$ cat config.mk
export PLATFORM = asap7
export DESIGN_NAME = char_pwm_array_gen
export DESIGN_NICKNAME = d
export VERILOG_FILES = /design/src/rtl/char_pwm_pkg.sv /design/src/rtl/char_pwm_array_gen_tick_div.sv /design/src/rtl/char_pwm_array_gen.sv
export SDC_FILE = /design/constraint.sdc
export NUM_CORES = 1
export LEC_CHECK = 0
export ABC_AREA = 1
export BUFFER_PORTS_ARGS = -buffer_cell BUFx2_ASAP7_75t_R
export CORE_ASPECT_RATIO = 0.6
export CORE_UTILIZATION = 56
export CORNER = TC
export CTS_BUF_LIST = BUFx4_ASAP7_75t_R BUFx8_ASAP7_75t_R
export DETAILED_ROUTE_END_ITERATION = 6
export MAX_ROUTING_LAYER = M5
export PLACE_DENSITY = 0.8
export SLEW_MARGIN = 40
export SYNTH_ARGS = -nofsm -noshare
export SYNTH_HDL_FRONTEND = slang
export SYNTH_HIERARCHICAL = 1
export SYNTH_MINIMUM_KEEP_SIZE = 0
export SYNTH_SLANG_ARGS = --single-unit
$ cat constraint.sdc
# times in ps, capacitances in fF
create_clock -name clk -period 370 [get_ports clk]
set_input_delay 18.5 -clock clk [delete_from_list [all_inputs] [get_ports clk]]
set_output_delay 18.5 -clock clk [all_outputs]
set_load 0.5 [all_outputs]
$ cat src/rtl/char_pwm_pkg.sv
// Shared constants and helpers for the character PWM array generator:
// default 4x4 glyph patterns (row 0 in the MSBs) and sizing helpers.
package char_pwm_pkg;

  localparam logic [15:0] PAT_A = 16'h69F9;
  localparam logic [15:0] PAT_J = 16'h1196;
  localparam logic [15:0] PAT_N = 16'h9DB9;
  localparam logic [15:0] PAT_X = 16'h9669;

  function automatic int unsigned clog2(input int unsigned n);
    int unsigned r;
    r = 0;
    while (((32'd1 << r) < n) && (r < 31)) r++;
    return r;
  endfunction

  // Pixel px of default slot ch; defaults repeat every 4 slots, pixels beyond 16 read as 0.
  function automatic logic bank_init_bit(input int unsigned ch, input int unsigned px);
    logic [15:0] pat;
    case (ch[1:0])
      2'd0:    pat = PAT_A;
      2'd1:    pat = PAT_J;
      2'd2:    pat = PAT_N;
      default: pat = PAT_X;
    endcase
    return (px < 16) ? pat[px[3:0]] : 1'b0;
  endfunction

endpackage

$ cat src/rtl/char_pwm_array_gen_tick_div.sv
// Prescaler: emits a one-clock tick every div+1 clocks.
module pwm_tick_div
  import char_pwm_pkg::*;
#(
  parameter int unsigned DIV_WIDTH = 20
) (
  input  logic                 clk,
  input  logic                 rst,
  input  logic [DIV_WIDTH-1:0] div,
  output logic                 tick
);

  logic [DIV_WIDTH-1:0] presc_cnt;

  assign tick = (presc_cnt == div);

  always_ff @(posedge clk) begin
    if (rst)       presc_cnt <= '0;
    else if (tick) presc_cnt <= '0;
    else           presc_cnt <= presc_cnt + 1'b1;
  end

endmodule

$ cat src/rtl/char_pwm_array_gen.sv
// Pixel-pattern PWM generator: each output carries the PWM waveform (on pixel)
// or its complement (off pixel); all display settings commit at frame boundaries.
module char_pwm_array_gen
  import char_pwm_pkg::*;
#(
  parameter int unsigned NUM_PIXELS  = 16,
  parameter int unsigned NUM_CHARS   = 4,
  parameter int unsigned DIV_WIDTH   = 20,
  parameter int unsigned PHASE_WIDTH = 8,
  parameter int unsigned HOLD_WIDTH  = 8
) (
  input  logic                          clk,
  input  logic                          rst,
  input  logic [clog2(NUM_CHARS)-1:0]   char_select,
  input  logic                          seq_en,
  input  logic [DIV_WIDTH-1:0]          div_cfg,
  input  logic [PHASE_WIDTH-1:0]        duty_cfg,
  input  logic [HOLD_WIDTH-1:0]         hold_cfg,
  input  logic                          wr_en,
  input  logic [clog2(NUM_CHARS)-1:0]   wr_addr,
  input  logic [NUM_PIXELS-1:0]         wr_data,
  output logic [NUM_PIXELS-1:0]         digit,
  output logic [clog2(NUM_CHARS)-1:0]   active_char,
  output logic                          frame_start
);

  localparam int unsigned CW = clog2(NUM_CHARS);
  localparam logic [PHASE_WIDTH-1:0] DUTY_RST = {1'b1, {(PHASE_WIDTH-1){1'b0}}};

  function automatic logic [NUM_PIXELS-1:0] init_word(input int unsigned ch);
    logic [NUM_PIXELS-1:0] w;
    w = '0;
    for (int unsigned p = 0; p < NUM_PIXELS; p++) w[p] = bank_init_bit(ch, p);
    return w;
  endfunction

  logic [NUM_PIXELS-1:0]  bank [NUM_CHARS];
  logic [NUM_PIXELS-1:0]  shadow, next_shadow;
  logic [PHASE_WIDTH-1:0] phase, duty_q;
  logic [DIV_WIDTH-1:0]   div_q;
  logic [HOLD_WIDTH-1:0]  hold_cnt, hold_next;
  logic [CW-1:0]          next_char;
  logic                   tick, fb, base, commit_d;

  pwm_tick_div #(.DIV_WIDTH(DIV_WIDTH)) u_tick_div (
    .clk  (clk),
    .rst  (rst),
    .div  (div_q),
    .tick (tick)
  );

  assign fb = tick && (phase == '1);

  always_comb begin
    next_char = active_char;
    hold_next = hold_cnt;
    if (!seq_en) begin
      next_char = char_select;
      hold_next = '0;
    end else if (hold_cnt == hold_cfg) begin
      next_char = active_char + 1'b1;
      hold_next = '0;
    end else begin
      hold_next = hold_cnt + 1'b1;
    end
    // Write-through so a write landing on the commit edge is not lost for a frame.
    next_shadow = (wr_en && (wr_addr == next_char)) ? wr_data : bank[next_char];
    base        = (phase < duty_q);
  end

  always_ff @(posedge clk) begin
    if (rst) begin
      for (int unsigned c = 0; c < NUM_CHARS; c++) bank[CW'(c)] <= init_word(c);
    end else if (wr_en) begin
      bank[wr_addr] <= wr_data;
    end
  end

  always_ff @(posedge clk) begin
    if (rst) begin
      phase       <= '0;
      duty_q      <= DUTY_RST;
      div_q       <= '0;
      active_char <= '0;
      shadow      <= init_word(0);
      hold_cnt    <= '0;
      digit       <= '0;
      commit_d    <= 1'b0;
      frame_start <= 1'b0;
    end else begin
      digit       <= base ? shadow : ~shadow;
      // Two stages so the pulse lines up with the first digit of the new frame.
      commit_d    <= fb;
      frame_start <= commit_d;
      if (fb) begin
        phase       <= '0;
        duty_q      <= duty_cfg;
        div_q       <= div_cfg;
        active_char <= next_char;
        shadow      <= next_shadow;
        hold_cnt    <= hold_next;
      end else if (tick) begin
        phase <= phase + 1'b1;
      end
    end
  end

endmodule
==> metrics.md <==
| Metric | Value |
|---|---|
| Gr usage total | 14.5% |
| Share of layout cells above drive strength 1 | 38.8% |
| Routability cong. | 0.604 |
| Yosys warns | 33 |
| Commonest non-fill, non-tap cell in the layout | BUFx2 |
| Fin area | 154 sq um |
| Via-to-Cell Ratio | 6.90 |
| Psw | 294 uW |
| Clock transition at path regs | 19 ps |
| Leak pwr | 0.146 uW |
| Antenna fix cells | 0 |
| CTS Root Buffer Type | BUFx4 |
| Clock latency at the later pin of the worst-skew pair | 81 ps |
| WS Path Type | flip-flop to flip-flop |
| Max cap viols | 0 |
| NumNets Final | 1281 |
| Tmin final | 425 ps |
| Predominant post-synthesis flop cell | DFFHQNx1 |
| Critical Path AT | 500 ps |
| FILL cells | about 1100 |
| Max frequency | approximately 2400 MHz |
| Starting DRT DRC Count | 205 |
| Final Hold Viols | 0 |
| HP Class | primary input to flip-flop |
| Clock share of power | 35.3% |
| Multi-input gate area in the final layout | 68.0 sq um |
| Netlist cell types | 36 |
| Peak supply drop | around 3200 uV |
| Mapped Area | 127 sq um |
| Initial Util | 57.7% |
| Wire per inst | between 2 and 2.5 microns |
| Num ports | 79 |
| Final Setup Violations | 61 |
| Violated checks | setup timing |
| Slew margin rel. | approximately half |
| Worst-Margin Slew | 155 ps |
| Reg power frac | approximately half |
| DRT antenna net count | 0 |
| Final worst slack | -55.4 ps |
| Area grow syn2layout | 21.2% |
| PwrDens | 7050 mW/mm^2 |
| Grt total ovfl | 0 |
| Syn Area/Cell | 0.132 sq um |
| CTS tree | built |
| Required @ worst endpoint | 445 ps |
| Sequential share of the synthesized area | a little under two fifths |
| Drt pass-1 iters | 7 |
| Die Y | 13.7 microns |
| Commonest cells after routing, fill and taps aside | BUFx2, DFFHQNx1, INVx1 |
| Combinational fraction of design power | 14.2% |
| Core Area | between 200 and 250 sq um |
| H-tree depth | 4 |
| Crit start category | flip-flop |
| Ys async rst share | 0% |
| First-pass GRT wire length | between 4000 and 5000 microns |
| Clock Path Buffers | 2 |
| Num CTS Buffers | 17 |
| Syn nets | 1017 |
| Critical path peak fanout | 6 |
| HPWL Detailed | about 1800 microns |
| Die span in x | between 20 and 25 microns |
| Vias in the first global route | ~8000 |
| Slew Limit Fails | 0 |
| Largest net degree at the start of global routing | 34 |
| Final period util | 115% |
| FF/Latch Area | about 48 sq um |
| I/O Buffers | 78 |
| Seq cells post-synth | 164 |
| RSZ-0062 raised after global routing | true |
| Post-Route WL | ~2600 microns |
| Switching fraction of total power | 27.2% |
| Skew final | 5.05 ps |
| Total Die Area | 293 sq um |
| Rows | 42 |
| Fin Setup TNS | -2970 ps |
| CP Capture Type | flip-flop |
| Outcome | finished with violations |
| P_int | a little under 800 uW |
| DR vias | 9096 |
| Clk sinks | approximately 160 |
| Mapped Cells | 957 |
| Placed Area | 135 sq um |
| DRC | 0 |
==> what timing repair did <==
item / CTS / global route
pin swaps: 13 / 16
endpoints found under the hold margin: 109 / 5
setup buffers: 5 / 10
gates resized for setup: 27 / 13
gates cloned: 6 / 2
setup endpoints to repair: 61 / 61
hold buffers: 144 / 4
==> sequential cells by signal, summed over array words and instances (netlist names) <==
| name | flops |
|---|---|
| div_q | 20 |
| commit_d | 1 |
| hold_cnt | 8 |
| shadow | 16 |
| bank | 64 |
| frame_start | 1 |
| duty_q | 8 |
| u_tick_div/presc_cnt | 20 |
| active_char | 2 |
| phase | 8 |
| digit | 16 |
==> cells in the mapped netlist (all sizes together), types with 25 or more instances <==
library cell / count / area share (%)
OAI21: 59 / 5.4
AND3: 36 / 2.5
AO32: 25 / 2.3
AO21: 37 / 2.6
AO22: 27 / 3.0
NOR2: 118 / 8.7
NAND2: 69 / 5.4
XOR2: 57 / 7.2
DFFHQN: 164 / 38
AOI22: 27 / 3.1
BUF: 51 / 3.7
AOI21: 66 / 6.1
INV: 152 / 5.3
==> worst max-delay path: stages, from the launching register on <==
cell and delay [ps]:
DFFHQNx1 51, INVx1 17, XOR2x2 30, NAND2x1 15, NOR2x1 14, NAND3x1 21
NOR2x1 22, NAND2x2 21, NOR2x2 15, NAND2x2 18, NOR2x2 16, NAND2x2 16
NOR2x1 16, AND3x4 39, NAND2x2 18, INVx4 19, BUFx6f 23, BUFx6f 18
AO22x2 27
==> power by group through the flow <==
| stage | Combinational (uW) | Clock (uW) | Sequential (uW) |
|---|---|---|---|
| 2_1_floorplan | 97.3 | 0 | 566 |
| 3_3_place_gp | 121 | 0 | 567 |
| 3_5_place_dp | 122 | 0 | 567 |
| 4_1_cts | 148 | 384 | 548 |
| 5_1_grt | 160 | 402 | 548 |
| 6_report | 153 | 382 | 548 |
==> path summary, 6_finish.rpt <==
path,start,to,slack (ps),cells past startpoint
hold / removal,wr_data[8],bank[3][8]$_DFFE_PP_,5,4
setup / recovery,div_q[17]$_SDFFE_PP0P_,div_q[11]$_SDFFE_PP0P_,-55,18
hold reg to reg,commit_d$_SDFF_PP0_,frame_start$_SDFF_PP0_,49,1
setup reg to reg,div_q[17]$_SDFFE_PP0P_,div_q[11]$_SDFFE_PP0P_,-55,18
==> through the flow <==
step / setup WS (ps) / instances / utilization (%) / power (uW) / hold WS (ps)
after floorplan: -48.9 / 957 / - / 663 / 23.3
after global placement: -55.3 / 1117 / 61.4 / 688 / 41.9
after detailed placement: -62.9 / 1117 / 61.4 / 689 / 42.0
after CTS: -47.1 / 1304 / 69.1 / 1080 / 0.00436
after global routing: -70.0 / 1318 / 69.9 / 1110 / 2.42
final: -55.4 / 1318 / 69.9 / 1080 / 4.94
==> final cells by class <==
cell class / count / area share, %
Multi-Input combinational cell: 590 / 44.2
Sequential cell: 164 / 31.1
Timing Repair Buffer: 296 / 15.9
Inverter: 152 / 4.38
Clock buffer: 20 / 2.13
Tap cell: 84 / 1.59
Clock inverter: 12 / 0.645
==> routing by layer <==
layer / wire length [microns] / global-route usage [%]
M7: 0 / -
M2: 1210 / 31.4
M5: 45 / 2.02
M6: 0 / -
M3: 1040 / 17.5
M4: 352 / 3.64
==> logic make-up (layout without fill, tap and decap cells) <==
kind of cell    after synthesis  in the layout  synth area share [%]
simple gates                266            266                  20.5
compound gates              250            250                  23.3
buf+inv                     203            480                  9.03
flops                       164            164                  37.7
xor+xnor                     73             73                  9.32
fa+ha+maj                     1              1                 0.104
Power figures use the tool's default switching activity.
